$ cat src/rtl/heartbeat_gen_pkg.sv
// Shared definitions for the heartbeat generator: FSM state encoding and
// miss-counter width.
package heartbeat_gen_pkg;

  localparam int MISS_CNT_W = 4;

  localparam logic [2:0] ST_IDLE     = 3'd0;
  localparam logic [2:0] ST_PULSE    = 3'd1;
  localparam logic [2:0] ST_WAIT_ACK = 3'd2;
  localparam logic [2:0] ST_GAP      = 3'd3;
  localparam logic [2:0] ST_FAULT    = 3'd4;

  typedef enum logic [2:0] {
    S_IDLE     = ST_IDLE,
    S_PULSE    = ST_PULSE,
    S_WAIT_ACK = ST_WAIT_ACK,
    S_GAP      = ST_GAP,
    S_FAULT    = ST_FAULT
  } hbState_e;

  // The prescaler only runs while a heartbeat cycle is in progress.
  function automatic logic isBusy(input hbState_e s);
    return (s == S_PULSE) || (s == S_WAIT_ACK) || (s == S_GAP);
  endfunction

endpackage

$ cat src/rtl/dff.sv
// Plain resettable register cell, used here to build the ack synchroniser.
module dff #(
  parameter int           W       = 1,
  parameter logic [W-1:0] RST_VAL = '0
) (
  input  logic         i_clk,
  input  logic         i_rst_n,
  input  logic [W-1:0] i_d,
  output logic [W-1:0] o_q
);

  always_ff @(posedge i_clk or negedge i_rst_n) begin
    if (!i_rst_n) o_q <= RST_VAL;
    else          o_q <= i_d;
  end

endmodule

$ cat src/rtl/heartbeat_gen_tick_prescaler.sv
// Clock-to-tick divider: one-cycle tick every CLK_DIV cycles while running,
// with a synchronous clear that realigns the tick phase.
module tick_prescaler #(
  parameter int CLK_DIV = 100000
) (
  input  logic i_clk,
  input  logic i_rst_n,
  input  logic i_run,
  input  logic i_clear,
  output logic o_tick
);

  localparam int               CNT_W = $clog2(CLK_DIV);
  localparam logic [CNT_W-1:0] LAST  = CNT_W'(CLK_DIV - 1);

  logic [CNT_W-1:0] cnt_q, cnt_d;

  always_comb begin
    cnt_d = cnt_q;
    if (i_clear)    cnt_d = '0;
    else if (i_run) cnt_d = (cnt_q == LAST) ? '0 : cnt_q + CNT_W'(1);
  end

  always_ff @(posedge i_clk or negedge i_rst_n) begin
    if (!i_rst_n) cnt_q <= '0;
    else          cnt_q <= cnt_d;
  end

  assign o_tick = i_run && (cnt_q == LAST);

endmodule

$ cat src/rtl/heartbeat_gen.sv
// Heartbeat driver: emits periodic pulses toward a remote watchdog, checks the
// acknowledge window and latches a sticky fault after MAX_MISS misses in a row.
module heartbeat_gen
  import heartbeat_gen_pkg::*;
#(
  parameter int CLK_DIV      = 100000,
  parameter int PERIOD_TICKS = 500,
  parameter int PULSE_TICKS  = 10,
  parameter int ACK_TICKS    = 100,
  parameter int MAX_MISS     = 3
) (
  input  logic                  i_clk,
  input  logic                  i_rst_n,
  input  logic                  i_en,
  input  logic                  i_active_lvl,
  input  logic                  i_ack,
  input  logic                  i_clr,
  output logic                  o_hb,
  output logic                  o_pulse_start,
  output logic                  o_miss,
  output logic [MISS_CNT_W-1:0] o_miss_cnt,
  output logic                  o_fault,
  output logic                  o_busy
);

  localparam int                    TICK_W     = $clog2(PERIOD_TICKS + 1);
  localparam logic [TICK_W:0]       PULSE_LIM  = (TICK_W + 1)'(PULSE_TICKS);
  localparam logic [TICK_W:0]       ACK_LIM    = (TICK_W + 1)'(ACK_TICKS);
  localparam logic [TICK_W:0]       PERIOD_LIM = (TICK_W + 1)'(PERIOD_TICKS);
  localparam logic [MISS_CNT_W-1:0] MAX_MISS_V = MISS_CNT_W'(MAX_MISS);

  hbState_e              state_q, state_d;
  logic                  hb_q, hb_d;
  logic                  lvl_q, lvl_d;
  logic                  pulseStart_q, pulseStart_d;
  logic                  miss_q, miss_d;
  logic [MISS_CNT_W-1:0] missCnt_q, missCnt_d;
  logic                  fault_q, fault_d;
  logic                  busy_q, busy_d;
  logic [TICK_W-1:0]     phaseCnt_q, phaseCnt_d;
  logic [TICK_W-1:0]     periodCnt_q, periodCnt_d;

  logic                  ackMeta, ackSync;
  logic                  tick, preClear, startPulse, abort;
  logic [TICK_W:0]       phaseInc, periodInc;
  logic [MISS_CNT_W-1:0] missInc;

  dff u_ackSync1 (.i_clk(i_clk), .i_rst_n(i_rst_n), .i_d(i_ack),   .o_q(ackMeta));
  dff u_ackSync2 (.i_clk(i_clk), .i_rst_n(i_rst_n), .i_d(ackMeta), .o_q(ackSync));

  tick_prescaler #(.CLK_DIV(CLK_DIV)) u_prescaler (
    .i_clk  (i_clk),
    .i_rst_n(i_rst_n),
    .i_run  (isBusy(state_q)),
    .i_clear(preClear),
    .o_tick (tick)
  );

  assign phaseInc  = {1'b0, phaseCnt_q}  + (TICK_W + 1)'(1);
  assign periodInc = {1'b0, periodCnt_q} + (TICK_W + 1)'(1);
  assign missInc   = (missCnt_q == '1) ? missCnt_q : missCnt_q + MISS_CNT_W'(1);

  // Phase counter times pulse width and ack window; period counter runs from pulse start.
  always_comb begin
    state_d      = state_q;
    hb_d         = hb_q;
    lvl_d        = lvl_q;
    pulseStart_d = 1'b0;
    miss_d       = 1'b0;
    missCnt_d    = missCnt_q;
    fault_d      = fault_q;
    phaseCnt_d   = phaseCnt_q;
    periodCnt_d  = periodCnt_q;
    preClear     = 1'b0;
    startPulse   = 1'b0;
    abort        = 1'b0;

    if (tick) begin
      phaseCnt_d  = phaseInc[TICK_W-1:0];
      periodCnt_d = periodInc[TICK_W-1:0];
    end

    case (state_q)
      S_IDLE: begin
        if (i_en && !fault_q) startPulse = 1'b1;
      end
      S_PULSE: begin
        if (!i_en) abort = 1'b1;
        else if (tick && (phaseInc >= PULSE_LIM)) begin
          state_d    = S_WAIT_ACK;
          hb_d       = ~lvl_q;
          phaseCnt_d = '0;
        end
      end
      S_WAIT_ACK: begin
        if (!i_en) abort = 1'b1;
        else if (ackSync) begin
          missCnt_d = '0;
          state_d   = S_GAP;
        end else if (tick && (phaseInc >= ACK_LIM)) begin
          miss_d    = 1'b1;
          missCnt_d = i_clr ? '0 : missInc;
          if (missCnt_d == MAX_MISS_V) begin
            state_d = S_FAULT;
            fault_d = 1'b1;
          end else begin
            state_d = S_GAP;
          end
        end
      end
      S_GAP: begin
        if (!i_en) abort = 1'b1;
        else if (tick && (periodInc >= PERIOD_LIM)) startPulse = 1'b1;
      end
      S_FAULT: begin
        if (i_clr) begin
          fault_d = 1'b0;
          state_d = S_IDLE;
        end
      end
      default: state_d = S_IDLE;
    endcase

    if (i_clr) missCnt_d = '0;

    if (abort) begin
      state_d = S_IDLE;
      hb_d    = ~lvl_q;
    end

    if (startPulse) begin
      state_d      = S_PULSE;
      lvl_d        = i_active_lvl;
      hb_d         = i_active_lvl;
      pulseStart_d = 1'b1;
      preClear     = 1'b1;
      phaseCnt_d   = '0;
      periodCnt_d  = '0;
    end

    busy_d = isBusy(state_d);
  end

  always_ff @(posedge i_clk or negedge i_rst_n) begin
    if (!i_rst_n) begin
      state_q      <= S_IDLE;
      hb_q         <= 1'b1;
      lvl_q        <= 1'b0;
      pulseStart_q <= 1'b0;
      miss_q       <= 1'b0;
      missCnt_q    <= '0;
      fault_q      <= 1'b0;
      busy_q       <= 1'b0;
      phaseCnt_q   <= '0;
      periodCnt_q  <= '0;
    end else begin
      state_q      <= state_d;
      hb_q         <= hb_d;
      lvl_q        <= lvl_d;
      pulseStart_q <= pulseStart_d;
      miss_q       <= miss_d;
      missCnt_q    <= missCnt_d;
      fault_q      <= fault_d;
      busy_q       <= busy_d;
      phaseCnt_q   <= phaseCnt_d;
      periodCnt_q  <= periodCnt_d;
    end
  end

  assign o_hb          = hb_q;
  assign o_pulse_start = pulseStart_q;
  assign o_miss        = miss_q;
  assign o_miss_cnt    = missCnt_q;
  assign o_fault       = fault_q;
  assign o_busy        = busy_q;

endmodule
$ cat config.mk
export PLATFORM = asap7
export DESIGN_NAME = heartbeat_gen
export DESIGN_NICKNAME = d
export VERILOG_FILES = /design/src/rtl/heartbeat_gen_pkg.sv /design/src/rtl/dff.sv /design/src/rtl/heartbeat_gen_tick_prescaler.sv /design/src/rtl/heartbeat_gen.sv
export SDC_FILE = /design/constraint.sdc
export NUM_CORES = 1
export LEC_CHECK = 0
export BUFFER_PORTS_ARGS = -buffer_cell BUFx3_ASAP7_75t_R
export CAP_MARGIN = 20
export CORE_MARGIN = 1.2
export CORE_UTILIZATION = 66
export CORNER = BC
export DETAILED_ROUTE_END_ITERATION = 6
export HOLD_SLACK_MARGIN = 2.0
export PLACE_DENSITY = 0.95
export RECOVER_POWER = 100
export SYNTH_ARGS = -nofsm -noshare
export SYNTH_HDL_FRONTEND = slang
export SYNTH_SLANG_ARGS = --single-unit
$ cat constraint.sdc
# times in ps, capacitances in fF
create_clock -name i_clk -period 725 [get_ports i_clk]
set_input_delay 72.5 -clock i_clk [delete_from_list [all_inputs] [get_ports i_clk]]
set_output_delay 72.5 -clock i_clk [all_outputs]
set_load 0.5 [all_outputs]
$ cat asap7_excerpts/config.mk
# From asap7/config.mk (excerpt)
# The design's config.mk overrides what is set with ?=.
export DONT_USE_CELLS          = *x1p*_ASAP7* *xp*_ASAP7*
export DONT_USE_CELLS          += SDF* ICG*
export MIN_ROUTING_LAYER       ?= M2
export MIN_CLK_ROUTING_LAYER   ?= M4
export MAX_ROUTING_LAYER       ?= M7
$ cat asap7_excerpts/tech.lef
# From asap7/lef/asap7_tech_1x_201209.lef (excerpt)
LAYER M2
  TYPE ROUTING ;
  DIRECTION HORIZONTAL ;
  WIDTH 0.018 ;
  PITCH 0.045 0.036 ;
END M2
LAYER M3
  TYPE ROUTING ;
  DIRECTION VERTICAL ;
  PITCH 0.036 ;
  WIDTH 0.018 ;
END M3
LAYER M4
  TYPE ROUTING ;
  DIRECTION HORIZONTAL ;
  PITCH 0.048 ;
  WIDTH 0.024 ;
END M4
LAYER M5
  TYPE ROUTING ;
  DIRECTION VERTICAL ;
  PITCH 0.048 ;
  WIDTH 0.024 ;
END M5
LAYER M6
  TYPE ROUTING ;
  DIRECTION HORIZONTAL ;
  PITCH 0.064 ;
  WIDTH 0.032 ;
END M6
LAYER M7
  TYPE ROUTING ;
  DIRECTION VERTICAL ;
  PITCH 0.064 ;
  WIDTH 0.032 ;
  TYPE ROUTING ;
  DIRECTION VERTICAL ;
END M7
# From asap7/lef/asap7sc7p5t_28_R_1x_220121a.lef (excerpt)
SITE asap7sc7p5t
  CLASS CORE ;
  SIZE 0.054 BY 0.270 ;
END asap7sc7p5t
$ cat asap7_excerpts/setRC.tcl
# From asap7/setRC.tcl (excerpt)
# Resistance in kohm and capacitance in fF, per um of wire. Final timing uses extracted values instead.
set_layer_rc -layer M2 -resistance 4.62311E-02 -capacitance 1.84542E-01
set_layer_rc -layer M3 -resistance 3.63251E-02 -capacitance 1.53955E-01
set_layer_rc -layer M4 -resistance 2.03083E-02 -capacitance 1.89434E-01
set_layer_rc -layer M5 -resistance 1.93005E-02 -capacitance 1.71593E-01
set_layer_rc -layer M6 -resistance 1.18619E-02 -capacitance 1.76146E-01
set_layer_rc -layer M7 -resistance 1.25311E-02 -capacitance 1.47030E-01
set_wire_rc -signal -resistance 3.23151E-02 -capacitance 1.73323E-01
set_wire_rc -clock -resistance 5.13971E-02 -capacitance 1.44549E-01
$ cat asap7_excerpts/cells.lib
/* An excerpt, not the whole library; the values are those that the flow read. It holds, for a
   selection of cell families, the type with the most total area after synthesis (run 1). It also
   covers part of the worst setup path after layout (run 1). Delay tables are given for some arcs of
   that path, cut to the rows and columns near its slews and loads. Units and nominal conditions,
   the same in each file, are given once. Other cells, attributes and tables are omitted. */
/* asap7/lib/NLDM/asap7sc7p5t_SIMPLE_RVT_FF_nldm_211120.lib.gz */
library (asap7sc7p5t_SIMPLE_RVT_FF_nldm_250407) {
  delay_model : table_lookup;
  capacitive_load_unit (1,ff);
  leakage_power_unit : "1pW";
  time_unit : "1ps";
  voltage_unit : "1V";
  nom_temperature : 0;
  nom_voltage : 0.77;
  operating_conditions (FF_0.77_0) {
    process : 1;
    temperature : 0;
    voltage : 0.77;
  }
  lu_table_template (delay_template_7x7) {
    variable_1 : input_net_transition;
    variable_2 : total_output_net_capacitance;
  }
  cell (AND3x1_ASAP7_75t_R) {
    area : 0.08748;
    cell_leakage_power : 64.4823;
    leakage_power () {
      value : 64.4823;
    }
    pin (Y) {
      direction : output;
      function : "(A * B * C)";
      max_capacitance : 46.08;
      timing () {
        related_pin : "A";
        timing_sense : positive_unate;
        timing_type : combinational;
        cell_rise (delay_template_7x7) {
          index_1 ("20, 40, 80, 160");
          index_2 ("0.72, 1.44");
          values ( \
            "19.8466, 22.4517", \
            "23.2598, 25.891", \
            "28.0943, 30.7526", \
            "34.8629, 37.6854" \
          );
        }
      }
    }
    pin (A) {
      direction : input;
      capacitance : 0.653322;
    }
    pin (B) {
      direction : input;
      capacitance : 0.612447;
    }
    pin (C) {
      direction : input;
      capacitance : 0.645417;
    }
  }
  cell (NAND2x1_ASAP7_75t_R) {
    area : 0.08748;
    pin (Y) {
      direction : output;
      function : "(!A) + (!B)";
      max_capacitance : 46.08;
      timing () {
        related_pin : "A";
        timing_sense : negative_unate;
        timing_type : combinational;
        cell_fall (delay_template_7x7) {
          index_1 ("40, 80");
          index_2 ("2.88, 5.76");
          values ( \
            "15.4823, 22.4075", \
            "18.6856, 27.2252" \
          );
        }
      }
      timing () {
        related_pin : "B";
        timing_sense : negative_unate;
        timing_type : combinational;
        cell_rise (delay_template_7x7) {
          index_1 ("20, 40, 80");
          index_2 ("5.76, 11.52, 23.04");
          values ( \
            "25.0184, 40.2995, 70.6058", \
            "31.8865, 47.2529, 77.6117", \
            "42.7136, 61.0688, 91.7357" \
          );
        }
      }
    }
    pin (A) {
      direction : input;
      capacitance : 1.07898;
    }
    pin (B) {
      direction : input;
      capacitance : 1.08055;
    }
  }
  cell (NOR3x1_ASAP7_75t_R) {
    area : 0.16038;
    pin (Y) {
      direction : output;
      function : "(!A * !B * !C)";
      max_capacitance : 46.08;
      timing () {
        related_pin : "B";
        timing_sense : negative_unate;
        timing_type : combinational;
        cell_fall (delay_template_7x7) {
          index_1 ("40, 80, 160");
          index_2 ("2.88, 5.76");
          values ( \
            "23.5015, 31.4062", \
            "30.5755, 40.8467", \
            "40.4233, 53.8723" \
          );
        }
      }
    }
    pin (A) {
      direction : input;
      capacitance : 1.43523;
    }
    pin (B) {
      direction : input;
      capacitance : 1.39649;
    }
    pin (C) {
      direction : input;
      capacitance : 1.3572;
    }
  }
  cell (OR4x1_ASAP7_75t_R) {
    area : 0.10206;
    pin (Y) {
      direction : output;
      function : "(A) + (B) + (C) + (D)";
      max_capacitance : 46.08;
      timing () {
        related_pin : "D";
        timing_sense : positive_unate;
        timing_type : combinational;
        cell_rise (delay_template_7x7) {
          index_1 ("40, 80, 160");
          index_2 ("11.52, 23.04, 46.08");
          values ( \
            "47.7255, 77.966, 138.32", \
            "51.8867, 82.1973, 142.557", \
            "56.7072, 87.0319, 147.457" \
          );
        }
      }
    }
    pin (A) {
      direction : input;
      capacitance : 0.65693;
    }
    pin (B) {
      direction : input;
      capacitance : 0.613645;
    }
    pin (C) {
      direction : input;
      capacitance : 0.612334;
    }
    pin (D) {
      direction : input;
      capacitance : 0.630443;
    }
  }
  cell (XOR2x2_ASAP7_75t_R) {
    area : 0.16038;
    cell_leakage_power : 157.72;
    leakage_power () {
      value : 157.72;
    }
    pin (Y) {
      direction : output;
      function : "(A * !B) + (!A * B)";
      max_capacitance : 92.16;
    }
    pin (A) {
      direction : input;
      capacitance : 0.995826;
    }
    pin (B) {
      direction : input;
      capacitance : 1.08174;
    }
  }
}
/* asap7/lib/NLDM/asap7sc7p5t_SEQ_RVT_FF_nldm_220123.lib */
library (asap7sc7p5t_SEQ_RVT_FF_nldm_220123) {
  lu_table_template (delay_template_7x7) {
    variable_1 : input_net_transition;
    variable_2 : total_output_net_capacitance;
  }
  cell (DFFASRHQNx1_ASAP7_75t_R) {
    area : 0.37908;
    leakage_power () {
      value : 190.671;
    }
    pin (QN) {
      direction : output;
      function : "IQN";
      max_capacitance : 46.08;
      timing () {
        related_pin : "CLK";
        timing_sense : non_unate;
        timing_type : rising_edge;
        cell_rise (delay_template_7x7) {
          index_1 ("20, 40");
          index_2 ("1.44, 2.88, 5.76");
          values ( \
            "44.7092, 50.5411, 60.2201", \
            "48.6359, 54.4694, 64.1477" \
          );
        }
      }
    }
    pin (CLK) {
      direction : input;
      capacitance : 0.503152;
    }
    pin (D) {
      direction : input;
      capacitance : 0.623429;
    }
    pin (RESETN) {
      direction : input;
      capacitance : 0.802909;
    }
    pin (SETN) {
      direction : input;
      capacitance : 1.16446;
    }
    ff (IQN,IQNN) {
      clear : "!SETN";
      clocked_on : "CLK";
      next_state : "!D";
      preset : "!RESETN";
    }
  }
}
==> After elaboration in Yosys (flattened, before gate mapping) <==
Cells that the tools add are included.
{ "op_classes": {"n_mux": 49, "bitwise_logic": 1, "reduce_logical": 25, "addsub": 4, "eq_ne": 15, "n_lt_le_gt_ge": 3} }
{ "ops": {"columns": ["operator", "n"], "rows": [
  ["two-way mux 9 bit", 7],
  ["two-way mux 17 bit", 3],
  ["two-way mux 4 bit", 7],
  ["two-way mux 3 bit", 9],
  ["adder 9 x 1 -> 10 bit, second input constant", 2],
  ["two-way mux 1 bit", 20],
  ["adder 17 x 1 -> 17 bit, second input constant", 1],
  ["equality test 17 bit, second input constant", 1],
  ["equality test 3 x 2 -> 1 bit, second input constant", 4],
  ["case mux 3 bit (4 select lines)", 1],
  ["nonzero test 3 bit", 4],
  [">= comparator 10 x 4 -> 1 bit, second input constant", 1],
  [">= comparator 10 x 7 -> 1 bit, second input constant", 1],
  [">= comparator 10 x 9 -> 1 bit, second input constant", 1],
  ["nonzero test 2 bit", 5],
  ["equality test 3 x 1 -> 1 bit, second input constant", 2],
  ["!= test 2 bit, second input constant", 3],
  ["AND reduction 3 bit", 2],
  ["AND reduction 6 bit", 1],
  ["logical AND 1 bit", 5],
  ["adder 4 x 1 -> 4 bit, second input constant", 1],
  ["equality test 4 x 2 -> 1 bit, second input constant", 1],
  ["equality test 4 bit, second input constant", 1],
  ["logical OR 1 bit", 4],
  ["other kinds (8)", 10]
]} }
{ "totals": {"register_bits": 50, "wordCells": 110, "out_inout_bits": 9, "inputBits": 6} }

==> Longest topological paths before layout <==
Gate-level depths: netlist (run 1).
{ "logic_depth": {"ltp_word": 14, "ltp_mapped": 8, "depth_no_buf": 7} }

==> Hierarchy <==
From an unflattened synthesis (run 1), not the netlist that was laid out.
{ "hier_totals": {"cells_unflattened": 269, "area_unflattened_um2": 40.197} }
{ "by_module_without_submodules": {"columns": ["module", "instances", "area_each_um2", "cells_each", "seq_area_each_um2"], "rows": [
  ["heartbeat_gen", 1, 25.282, 173, 11.751],
  ["tick_prescaler", 1, 13.924, 90, 6.444],
  ["dff", 2, 0.496, 3, 0.379]
]} }

==> Worst setup path before layout (run 1) <==
Ideal clock, no wire load.
{ "synth_path": {"path_type": "register -> register", "from": "reg u_prescaler.cnt_q[0]", "to": "reg u_prescaler.cnt_q[15]", "period_less_slack_ps": 245.4, "path_slack_ps": 479.6, "path_buffers": 0, "setup_ps": 14.9, "t_required_ps": 710.1, "arrival_ps": 230.5, "stages_incl_launch_ff": 7, "cell_sequence": "DFFASRHQNx1 -> OR4x1 -> OR5x1 -> OR3x1 -> OR3x2 -> XOR2x2 -> AND3x1"} }
{ "synth_between": {"elab_chain_len": 8, "elab_cells_between_ends": 12, "classes_between": "add/sub (1); eq/ne (1); mux (7); reduce/logical (3)"} }
{ "synth_lines": {"columns": ["item", "line_no", "source"], "rows": [
  ["start, declared", "heartbeat_gen_tick_prescaler.sv:16", "logic [CNT_W-1:0] cnt_q, cnt_d;"],
  ["start signal, assigned", "heartbeat_gen_tick_prescaler.sv:26", "else cnt_q <= cnt_d;"],
  ["parallel branches: the longest is 8 deep, another holds adder 17 x 1 -> 17 bit", null, null]
]} }
Parallel ways; which one is timed is not known. The select of a mux whose other input is x is not followed.
A chain may end at the register's enable or synchronous reset.

==> Final worst setup path (run 1) <==
{ "layout_path": {"from": "reg state_q[1]", "to": "reg phaseCnt_q[2]"} }
{ "layout_between": {"elab_chain_len": 9, "elab_cells_between_ends": 17, "classes_between": "eq/ne (3); mux (8); reduce/logical (6)"} }
{ "layout_lines": {"columns": ["item", "line_no", "source"], "rows": [
  ["start, declared", "heartbeat_gen.sv:32", "hbState_e state_q, state_d;"],
  ["start signal, assigned", "heartbeat_gen.sv:157", "state_q <= state_d;"],
  ["equality test 3 x 1 -> 1 bit / equality test 3 x 2 -> 1 bit (equally long branches)", "heartbeat_gen_pkg.sv:23, heartbeat_gen.sv:83", null],
  ["logical OR 1 bit (2 in series)", "heartbeat_gen_pkg.sv:23", "return (s == S_PULSE) || (s == S_WAIT_ACK) || (s == S_GAP);"],
  ["logical AND 1 bit", "heartbeat_gen_tick_prescaler.sv:29", "assign o_tick = i_run && (cnt_q == LAST);"],
  ["logical AND 1 bit, or another cell as far along", "heartbeat_gen.sv:113", "else if (tick && (periodInc >= PERIOD_LIM)) startPulse = 1'b1;"],
  ["two-way mux 1 bit / two-way mux 9 bit (equally long branches)", "heartbeat_gen.sv:113, heartbeat_gen.sv:89", null],
  ["two-way mux 1 bit / two-way mux 9 bit (equally long branches)", "heartbeat_gen.sv:112, heartbeat_gen.sv:88", null],
  ["case mux 1 bit (2 select lines) / two-way mux 9 bit (equally long branches)", "heartbeat_gen.sv:83", "case (state_q)"],
  ["two-way mux 9 bit (*)", "heartbeat_gen.sv:131", "if (startPulse) begin"],
  ["net phaseCnt_d[2]", "heartbeat_gen.sv:40", "logic [TICK_W-1:0] phaseCnt_q, phaseCnt_d;"],
  ["end signal, assigned", "heartbeat_gen.sv:165", "phaseCnt_q <= phaseCnt_d;"],
  ["end, declared", "heartbeat_gen.sv:40", null]
]} }
The timed path passes the listed nets; every way through them passes the cells marked *.

==> The excerpt's cells in the synthesized netlist (run 1) <==
{ "synth_cells_by_type": {"columns": ["cell_type", "n", "total_area_um2"], "rows": [
  ["DFFASRHQNx1", 50, 18.954],
  ["AND3x1", 24, 2.100],
  ["XOR2x2", 13, 2.085],
  ["NAND2x1", 22, 1.925],
  ["OR4x1", 12, 1.225],
  ["NOR3x1", 4, 0.642],
  ["other types (25)", 141, 13.209],
  ["total", 266, 40.139]
]} }

==> Slew, load and delay along the final worst setup path (run 1) <==
With extracted wires. A load is pins plus wire; the timer also models wire resistance, so a delay can differ from the table's value at that load.
{ "layout_path_start": {"path_type": "register -> register", "launch_clock_arrival_ps": 41.6} }
{ "layout_arcs": {"columns": ["cell_type", "pins", "edge_in_out", "input_wire_delay_ps", "input_slew_ps", "fanout", "output_load_fF", "cell_delay_ps", "t_out_ps"], "rows": [
  ["DFFASRHQNx1", "CLK -> QN", "rise -> rise", 0.0, 33.2, 7, 5.30, 61.2, 102.8],
  ["NAND2x1", "A -> Y", "rise -> fall", 0.3, 42.3, 4, 3.26, 16.5, 119.5],
  ["NAND2x1", "B -> Y", "fall -> rise", 0.2, 23.6, 16, 13.09, 44.3, 164.0],
  ["OR4x1", "D -> Y", "rise -> rise", 1.2, 90.1, 23, 21.13, 75.0, 240.2],
  ["NOR3x1", "B -> Y", "rise -> fall", 3.9, 136.8, 4, 4.16, 43.0, 287.2],
  ["NOR2x1", "B -> Y", "fall -> rise", 0.1, 50.8, 9, 6.88, 35.1, 322.3],
  ["AND3x1", "A -> Y", "rise -> rise", 1.5, 52.0, 1, 0.74, 24.8, 348.6]
]} }
{ "layout_capture": {"arrival_ps": 348.6, "t_required_ps": 754.2, "path_slack_ps": 405.6} }

==> qor.txt, run 1 <==
R2R depth: 6
Flop pwr share: 0.464
Longest Clk Path Bufs: 2
Synth area leaders: DFFASRHQNx1, AND3x1, XOR2x2
Worst R2R Start: state_q[1]$_DFF_PN0_
Via count: 2,775
Final setup vio count: 0
Post-synthesis sequential area ratio: 0.4722
Pins Over Slew Limit: 0
Final Instance Area: 45.10 um2
Overall Power: 0.2099 mW
Normalized max-slew margin: 0.4446
Largest fanout on the critical path: 23
Crit path launch: state_q[1]$_DFF_PN0_
Status: finished clean
Worst Max-Slew Pin Slew: 177.7 ps
Minimum clock period: 319.4 ps
Synth cell count leaders: DFFASRHQNx1, AND3x1, NAND2x1
CTS Buf Count: 5
GRT overflow: 0
Crit end category: register
Setup TNS: 0 ps
Num rows: 28
Switch Pwr: 0.08357 mW
Finished Core Util: 0.7725
RR Endpoint: phaseCnt_q[2]$_DFF_PN0_
Hold/Removal Path Class: in -> reg
Antenna diodes: 0
DP Area: 44.82 um2
Netlist Area Pre-Place: 40.14 um2
Synth Instances: 266
Post-route ant nets: 0
Final Cycle Share: 0.4406
Power per cell area: 4655 nW/um2
Worst setup path end: phaseCnt_q[2]$_DFF_PN0_
# resized after CTS: 0
Clk root buf: BUFx2
Syn-to-layout area delta: 12.35%
Clock power frac: 0.243
Peak VDD IR: 0.001378 V
Routed WL: 649 um
Clock sink count: 50
Number of global-route vias before repair: 2,569
Count leader, synth: DFFASRHQNx1
Fmax: 3130 MHz
Yosys warning count: 1
Final Net Count: 336
WP data arrival: 349 ps
Internal power: 0.1263 mW
H-tree levels: 2
Worst-Skew Late Latency: 43 ps
Worst Clk Skew: 4.799 ps
Initial Utilization: 0.6876
Post-CTS setup buffers: 0
Hold Buf Count CTS: 0
First-pass GRT wire length: 1125 um
CP Class: reg -> reg
GPL Wtd Cong: 0.6037
Main synth FF type: DFFASRHQNx1
Switching part of the total: 0.3981
Final Hold Viols: 0
Vias per cell: 7.171
Ys async rst share: 1.000
TritonCTS clock tree: done
Synth cell types: 31
Largest net degree at the start of global routing: 51
DIE WIDTH: 10.20 um
IO Pins: 15
Worst setup SP type: register
Cell leakage power: 20.77 nW
# Max-Cap Violations: 0
Wire per inst: 1.677 um
Die ar.: 104.0 um2
Hpwl dp: 467.5 um
1st-iter DRT viols: 93
TritonRoute pass-1 iters: 3
R2R setup slack: 406 ps
# DRC: 0
Synth Register Bits: 50
Part of the power in combinational logic: 0.293
Number of buffers added on ports: 14
Top cell type by total area after synthesis: DFFASRHQNx1
Total GRT Usage: 0.08219
Die H: 10.20 um
Mean Syn Cell Area: 0.1509 um2
RSZ-0062 raised after global routing: false
Yosys top cell area share: 0.4722
CTS clk-pin slew, worst paths: 33 ps
Core Area: 58.38 um2
Fraction of layout cells with a size suffix above 1: 0.2205
CP required: 754 ps
per-layer routing:
metal | share of wire | vias up | wire (um) | global-route usage
M4 | 0.10 | 19 | 67 | 0.01923
M7 | 0 | - | 0 | 0
M3 | 0.53 | 175 | 344 | 0.1745
M6 | 0 | 0 | 0 | 0
M2 | 0.35 | 1544 | 226 | 0.1850
M1 | - | 1037 | - | -
M5 | 0.017 | 0 | 11 | 0.01998
cells by family after synthesis:
group | count (synthesis) | synth area share
and+or+nand+nor | 129 | 0.3069
DFF | 50 | 0.4722
AOI/OAI and AO/OA | 43 | 0.1257
buffers and inverters | 29 | 0.03814
xor gates and xnor gates | 14 | 0.05594
other | 1 | 0.001090
how the worst min path moves through the flow:
stage / depth (start not counted) / to / from
final: 1 / u_ackSync1.o_q$_DFF_PN0_ / i_ack
after global routing: 1 / u_ackSync1.o_q$_DFF_PN0_ / i_ack
after CTS: 1 / u_ackSync1.o_q$_DFF_PN0_ / i_ack
after detailed placement: 1 / u_ackSync2.o_q$_DFF_PN0_ / u_ackSync1.o_q$_DFF_PN0_
after global placement: 1 / u_ackSync2.o_q$_DFF_PN0_ / u_ackSync1.o_q$_DFF_PN0_
after floorplan: 1 / u_ackSync2.o_q$_DFF_PN0_ / u_ackSync1.o_q$_DFF_PN0_
flip-flops by register name (all words and copies together), names as in the netlist, 3 cells and up:
name	flops
u_prescaler.cnt_q	17
state_q	3
phaseCnt_q	9
o_miss_cnt	4
periodCnt_q	9
stage by stage:
stage	setup WS [ps]	hold WS [ps]	std cells
final	405.6	26.30	387
after global routing	392.2	24.10	387
after CTS	413.2	25.57	387
after detailed placement	419.5	31.33	379
after global placement	426.2	31.79	378
after floorplan	479.6	30.83	315
worst max-delay path: stages (launching register included):
cell         delay (ps)
DFFASRHQNx1          61
NAND2x1              16
NAND2x1              44
OR4x1                75
NOR3x1               43
NOR2x1               35
AND3x1               25
area by class of cell:
class | instances | area [um2]
clock buffer | 6 | 0.5395
clock inverter | 2 | 0.1458
fill | 280 | 13.28
inverter | 22 | 0.9623
multi-input combinational | 186 | 19.54
sequential | 50 | 18.95
tap | 56 | 1.633
tie | 50 | 2.187
timing repair buffer | 15 | 1.137
placed cells by master, fill, tap and decap left out, types with 2 or more instances in the layout:
master,n
AND2x2,18
AND3x1,24
AND4x1,2
AND5x1,6
AO21x1,8
AO32x1,5
AOI21x1,4
BUFx2,17
BUFx3,3
DFFASRHQNx1,50
INVx1,22
INVx3,2
NAND2x1,22
NOR2x1,4
NOR3x1,4
OA211x2,9
OA21x2,2
OAI21x1,11
OR2x2,6
OR3x1,21
OR4x1,12
OR5x1,10
TIEHIx1,50
XOR2x2,13
power groups by stage:
stage,clock network (mW),registers [mW],logic [mW]
after floorplan,0,0.0978,0.0542
after global placement,0,0.0992,0.0607
after detailed placement,0,0.0995,0.0612
after CTS,0.0510,0.0972,0.0615
after global routing,0.0537,0.0985,0.0644
final,0.0510,0.0974,0.0615
(Power assumes the default switching activity.)
==> run 2, diff against run 1 <==
--- a/config.mk
+++ b/config.mk
@@ -8,11 +8,11 @@
 export BUFFER_PORTS_ARGS = -buffer_cell BUFx3_ASAP7_75t_R
 export CAP_MARGIN = 20
 export CORE_MARGIN = 1.2
-export CORE_UTILIZATION = 66
+export CORE_UTILIZATION = 61
 export CORNER = BC
 export DETAILED_ROUTE_END_ITERATION = 6
 export HOLD_SLACK_MARGIN = 2.0
-export PLACE_DENSITY = 0.95
+export PLACE_DENSITY = 0.91
 export RECOVER_POWER = 100
 export SYNTH_ARGS = -nofsm -noshare
 export SYNTH_HDL_FRONTEND = slang
==> constraint.sdc (replaced) <==
# times in ps, capacitances in fF
create_clock -name i_clk -period 300 [get_ports i_clk]
set_input_delay 30 -clock i_clk [delete_from_list [all_inputs] [get_ports i_clk]]
set_output_delay 30 -clock i_clk [all_outputs]
set_load 0.5 [all_outputs]
==> qor.txt, run 2 (same netlist as run 1, synthesis figures left out) <==
CTS clk-pin slew, worst paths: 34 ps (was 33 ps)
Syn-to-layout area delta: 14.20% (was 12.35%)
Number of buffers added on ports: 14 (unchanged)
Cell leakage power: 21.44 nW (was 20.77 nW)
Num rows: 29 (was 28)
Biggest regs: u_prescaler.cnt_q x17, periodCnt_q x9, phaseCnt_q x9 (unchanged)
Via count: 2,761 (was 2,775)
Total GRT Usage: 0.07587 (was 0.08219)
Wl on M2: 256 um (was 226 um)
Worst setup SP type: register (unchanged)
# Max-Cap Violations: 0 (unchanged)
WP data arrival: 299 ps (was 349 ps)
DIE WIDTH: 10.51 um (was 10.20 um)
Wire length on M4: 59 um (was 67 um)
IO Pins: 15 (unchanged)
Vias per cell: 6.937 (was 7.171)
Largest net degree at the start of global routing: 51 (unchanged)
Fmax: 3712 MHz (was 3130 MHz)
Antenna diodes: 0 (unchanged)
Final setup vio count: 0 (unchanged)
Pins Over Slew Limit: 0 (unchanged)
Fill count: 316 (was 280)
# DRC: 0 (unchanged)
Longest Clk Path Bufs: 2 (unchanged)
Routed WL: 657 um (was 649 um)
Number of global-route vias before repair: 2,434 (was 2,569)
TritonRoute pass-1 iters: 4 (was 3)
H-tree levels: 2 (unchanged)
CP Class: reg -> reg (unchanged)
Status: finished clean (unchanged)
Worst slack, placed: 41.93 ps (was 419.5 ps)
Hold/Removal Path Class: in -> reg (unchanged)
Worst Max-Slew Pin Slew: 157.8 ps (was 177.7 ps)
Commonest cells after routing, fill and taps aside: DFFASRHQNx1, TIEHIx1, AND3x1, BUFx2 (was DFFASRHQNx1, TIEHIx1, AND3x1)
Largest Register: u_prescaler.cnt_q (unchanged)
Clk root buf: BUFx2 (unchanged)
Worst-Skew Late Latency: 42 ps (was 43 ps)
First-pass GRT wire length: 1108 um (was 1125 um)
Final Cycle Share: 0.8981 (was 0.4406)
CTS Buf Count: 5 (unchanged)
Normalized max-slew margin: 0.5068 (was 0.4446)
Max reg flops: 17 (unchanged)
Post-route ant nets: 0 (unchanged)
Final Net Count: 345 (was 336)
Fraction of layout cells with a size suffix above 1: 0.2412 (was 0.2205)
Worst Clk Skew: 5.168 ps (was 4.799 ps)
Final Hold Viols: 0 (unchanged)
Die H: 10.51 um (was 10.20 um)
Final worst slack: 30.58 ps (was 405.6 ps)
CP required: 330 ps (was 754 ps)
Largest fanout on the critical path: 9 (was 23)
Minimum clock period: 269.4 ps (was 319.4 ps)
Initial Utilization: 0.6371 (was 0.6876)
Post-CTS setup buffers: 0 (unchanged)
Core Area: 63.00 um2 (was 58.38 um2)
Setup TNS: 0 ps (unchanged)
GRT overflow: 0 (unchanged)
Die ar.: 110.5 um2 (was 104.0 um2)
1st-iter DRT viols: 87 (was 93)
Peak VDD IR: 0.002918 V (was 0.001378 V)
TritonCTS clock tree: done (unchanged)
Hpwl dp: 473.8 um (was 467.5 um)
WL M3: 327 um (was 344 um)
Crit end category: register (unchanged)
GPL Wtd Cong: 0.5701 (was 0.6037)
RSZ-0062 raised after global routing: false (unchanged)
Clock sink count: 50 (unchanged)
Wire per inst: 1.651 um (was 1.677 um)
Power per cell area: 11,230 nW/um2 (was 4655 nW/um2)
run 2: power breakdown:
group          total, mW  switching, mW  internal, mW
Clock              0.122         0.0805        0.0418
Combinational      0.160         0.0870        0.0732
Sequential         0.232         0.0356         0.196
Total              0.515          0.203         0.311
run 2: per-stage QoR:
step / power (mW) / std cells / hold WS, ps / utilization / cell area, um2
2_1_floorplan: 0.3671 / 315 / 4.208 / - / 42.28
3_3_place_gp: 0.3950 / 386 / 30.37 / 0.7179 / 45.23
3_5_place_dp: 0.3970 / 386 / 30.49 / 0.7179 / 45.23
4_1_cts: 0.5176 / 398 / 5.972 / 0.7334 / 46.20
5_1_grt: 0.5323 / 398 / 4.653 / 0.7276 / 45.84
6_report: 0.5146 / 398 / 5.680 / 0.7276 / 45.84
run 2: path summary, 6_finish.rpt:
| check | from | endpoint | slack, ps | cells after the start |
|---|---|---|---|---|
| setup / recovery | u_prescaler.cnt_q[3]$_DFFE_PN0P_ | periodCnt_q[4]$_DFFE_PN0P_ | 31 | 7 |
| hold / removal | i_clr | o_miss_cnt[3]$_DFFE_PN0P_ | 6 | 3 |
| setup reg to reg | u_prescaler.cnt_q[3]$_DFFE_PN0P_ | periodCnt_q[4]$_DFFE_PN0P_ | 31 | 7 |
| hold reg to reg | u_ackSync1.o_q$_DFF_PN0_ | u_ackSync2.o_q$_DFF_PN0_ | 32 | 1 |
| max in group asynchronous | i_rst_n | o_hb$_DFFE_PN1P_ | 215 | 2 |
| min in group asynchronous | i_rst_n | phaseCnt_q[8]$_DFF_PN0_ | 26 | 2 |
run 2: layout make-up:
| cell class | count | area, um2 | area share |
|---|---|---|---|
| clock inverters | 2 | 0.1458 | 0.003181 |
| tie cells | 50 | 2.187 | 0.04771 |
| clock buffers | 6 | 0.5395 | 0.01177 |
| inverters | 22 | 0.9623 | 0.02099 |
| flip-flops and latches | 50 | 18.95 | 0.4135 |
| well taps | 58 | 1.691 | 0.03690 |
| repair buffers | 24 | 1.823 | 0.03976 |
| multi-input cells | 186 | 19.54 | 0.4262 |
run 2: layer usage:
layer / share of wire / GRT usage
M7: 0 / 0
M6: 0 / 0
M5: 0.021 / 0.01592
M4: 0.090 / 0.02229
M3: 0.50 / 0.1475
M2: 0.39 / 0.1855
run 2: repair_timing:
item / 4_1_cts / 5_1_grt
endpoints found under the hold margin: 4 / 0
resized for setup: 0 / 0
hold buffers: 4 / 0
run 2: worst max-delay path, cell delays in order, from the launching register on:
cell         delay (ps)
DFFASRHQNx1          58
OR2x2                21
OR5x1                32
OR4x1                36
BUFx2                29
OR5x1                39
XOR2x2               26
AND2x2               14
==> run 3, diff against run 2 <==
--- a/config.mk
+++ b/config.mk
@@ -8,11 +8,11 @@
 export BUFFER_PORTS_ARGS = -buffer_cell BUFx3_ASAP7_75t_R
 export CAP_MARGIN = 20
 export CORE_MARGIN = 1.2
-export CORE_UTILIZATION = 61
+export CORE_UTILIZATION = 55
 export CORNER = BC
 export DETAILED_ROUTE_END_ITERATION = 6
 export HOLD_SLACK_MARGIN = 2.0
-export PLACE_DENSITY = 0.91
+export PLACE_DENSITY = 0.88
 export RECOVER_POWER = 100
 export SYNTH_ARGS = -nofsm -noshare
 export SYNTH_HDL_FRONTEND = slang
==> constraint.sdc (replaced) <==
# times in ps, capacitances in fF
create_clock -name i_clk -period 220 [get_ports i_clk]
set_input_delay 22 -clock i_clk [delete_from_list [all_inputs] [get_ports i_clk]]
set_output_delay 22 -clock i_clk [all_outputs]
set_load 0.5 [all_outputs]
==> qor.txt, run 3 (same netlist as run 1, synthesis figures left out) <==
CTS clk-pin slew, worst paths: 33 ps (was 34 ps)
Status: complete, but fails checks (was finished clean)
Hold EP: state_q[2]$_DFF_PN0_ (was o_miss_cnt[3]$_DFFE_PN0P_)
Largest Register: u_prescaler.cnt_q (unchanged)
Worst Clk Skew: 5.667 ps (was 5.168 ps)
Final setup vio count: 29 (was 0)
Total GRT Usage: 0.07657 (was 0.07587)
Number of buffers added on ports: 14 (unchanged)
First-pass GRT wire length: 1247 um (was 1108 um)
Critical path's most frequent cell: BUFx2 (was OR5x1)
WP data arrival: 275 ps (was 299 ps)
Worst R2R Start: u_prescaler.cnt_q[9]$_DFFE_PN0P_ (was u_prescaler.cnt_q[3]$_DFFE_PN0P_)
Via count: 3,142 (was 2,761)
DIE WIDTH: 10.94 um (was 10.51 um)
Die ar.: 119.7 um2 (was 110.5 um2)
Final worst slack: -14.46 ps (was 30.58 ps)
DP Area: 48.93 um2 (was 45.23 um2)
Hold/Removal Path Class: in -> reg (unchanged)
Routed WL: 817 um (was 657 um)
Final Cycle Share: 1.066 (was 0.8981)
Max reg flops: 17 (unchanged)
Peak VDD IR: 0.005145 V (was 0.002918 V)
Wire per inst: 1.757 um (was 1.651 um)
Fraction of layout cells with a size suffix above 1: 0.3797 (was 0.2412)
CP max stage cell: DFFASRHQNx1 (unchanged)
Largest fanout on the critical path: 14 (was 9)
Clk root buf: BUFx2 (unchanged)
IO Pins: 15 (unchanged)
Power per cell area: 14,770 nW/um2 (was 11,230 nW/um2)
R2R depth: 8 (was 7)
Crit path launch: u_prescaler.cnt_q[9]$_DFFE_PN0P_ (was u_prescaler.cnt_q[3]$_DFFE_PN0P_)
WHS: 7.215 ps (was 5.680 ps)
R2R setup slack: -14 ps (was 31 ps)
GRT overflow: 0 (unchanged)
TritonRoute pass-1 iters: 4 (unchanged)
Num rows: 31 (was 29)
Post-route ant nets: 0 (unchanged)
Worst-Skew Late Latency: 44 ps (was 42 ps)
Hpwl dp: 521.3 um (was 473.8 um)
Crit path buf inv count: 3 (was 1)
Worst Max-Slew Pin Slew: 165.9 ps (was 157.8 ps)
Fmax: 4265 MHz (was 3712 MHz)
Minimum clock period: 234.5 ps (was 269.4 ps)
Vias per cell: 6.757 (was 6.937)
CP Class: reg -> reg (unchanged)
RR Endpoint: periodCnt_q[4]$_DFFE_PN0P_ (unchanged)
CTS Buf Count: 5 (unchanged)
Pins Over Slew Limit: 0 (unchanged)
Top cell family by delay on the critical path: simple AND/OR/NAND/NOR gates (unchanged)
Largest net degree at the start of global routing: 51 (unchanged)
Normalized max-slew margin: 0.4817 (was 0.5068)
GPL Wtd Cong: 0.6001 (was 0.5701)
Failing checks: negative setup slack
Final Net Count: 408 (was 345)
Worst setup SP type: register (unchanged)
RSZ-0062 raised after global routing: true (was false)
HP Start: i_clr (unchanged)
Syn-to-layout area delta: 30.62% (was 14.20%)
TritonCTS clock tree: done (unchanged)
1st-iter DRT viols: 132 (was 87)
Final Instance Area: 52.43 um2 (was 45.84 um2)
Longest Clk Path Bufs: 2 (unchanged)
# DRC: 0 (unchanged)
Number of global-route vias before repair: 2,802 (was 2,434)
# Max-Cap Violations: 0 (unchanged)
CP required: 261 ps (was 330 ps)
Biggest regs: u_prescaler.cnt_q x17, periodCnt_q x9, phaseCnt_q x9 (unchanged)
Min-Delay Path Depth: 4 (was 3)
Crit end category: register (unchanged)
Cell leakage power: 31.19 nW (was 21.44 nW)
H-tree levels: 2 (unchanged)
Commonest cells after routing, fill and taps aside: BUFx3, DFFASRHQNx1, TIEHIx1 (was DFFASRHQNx1, TIEHIx1, AND3x1, BUFx2)
Final Hold Viols: 0 (unchanged)
Die H: 10.94 um (was 10.51 um)
Crit-path max cell delay: 47 ps (was 58 ps)
Antenna diodes: 0 (unchanged)
Most common cell after layout, fill and taps aside: BUFx3
Worst path cell trace: BUFx2 -> NOR2x1 -> AND5x1 -> AND5x2 -> AOI21x1 -> BUFx2 -> BUFx6f -> AND2x2 (was OR2x2 -> OR5x1 -> OR4x1 -> BUFx2 -> OR5x1 -> XOR2x2 -> AND2x2)
Initial Utilization: 0.5656 (was 0.6371)
Core Area: 70.96 um2 (was 63.00 um2)
Clock sink count: 50 (unchanged)
run 3: tightest hold or removal path: cells and delay by family:
family                 cells  cell delay, ps
buffers and inverters      2              24
and+or+nand+nor            2              18
run 3: cell type report:
class | instances | area [um2]
clock buffers | 6 | 0.4374
clock inverters | 2 | 0.1604
fillers | 318 | 18.53
inverters | 22 | 0.9769
multi-input cells | 187 | 20.32
flip-flops and latches | 50 | 18.95
well taps | 62 | 1.808
tie cells | 50 | 2.187
repair buffers | 86 | 7.582
run 3: through the flow:
step	power, mW	util	TNS [ps]	cells	setup WS [ps]
floorplan	0.5006	-	-209.1	315	-21.35
global placement	0.5911	0.6895	-132.2	429	-12.39
detailed placement	0.5964	0.6895	-196.3	429	-15.20
CTS	0.7526	0.7173	-87.95	451	-12.12
global route	0.7982	0.7389	-398.1	465	-20.28
finish	0.7743	0.7389	-234.2	465	-14.46
run 3: timing repair:
item | in CTS | in global routing
pin swaps | 16 | 15
hold buffers | 7 | 0
cloned | 0 | 1
resized for setup | 3 | 8
endpoints found under the hold margin | 54 | 0
setup buffers | 7 | 13
setup endpoints to repair | 25 | 29
run 3: worst max-delay path by stage:
stage | to | depth (start not counted)
2_1_floorplan | phaseCnt_q[5]$_DFF_PN0_ | 7
3_3_place_gp | phaseCnt_q[7]$_DFF_PN0_ | 7
3_5_place_dp | phaseCnt_q[7]$_DFF_PN0_ | 7
4_1_cts | periodCnt_q[4]$_DFFE_PN0P_ | 7
5_1_grt | periodCnt_q[3]$_DFFE_PN0P_ | 8
6_report | periodCnt_q[4]$_DFFE_PN0P_ | 8
run 3: per-layer routing:
layer / track usage / wire length, um / vias up / part of all wire
M1: - / - / 1181 / -
M6: 0 / 0 / 0 / 0
M4: 0.01455 / 78 / 19 / 0.095
M7: 0 / 0 / - / 0
M2: 0.1767 / 281 / 1715 / 0.34
M3: 0.1635 / 438 / 227 / 0.54
M5: 0.01576 / 18 / 0 / 0.022
run 3: report_power, final:
part           internal, mW  switching, mW  total, mW
Clock                0.0428          0.113      0.156
Sequential            0.268         0.0218      0.290
Combinational         0.157          0.172      0.329
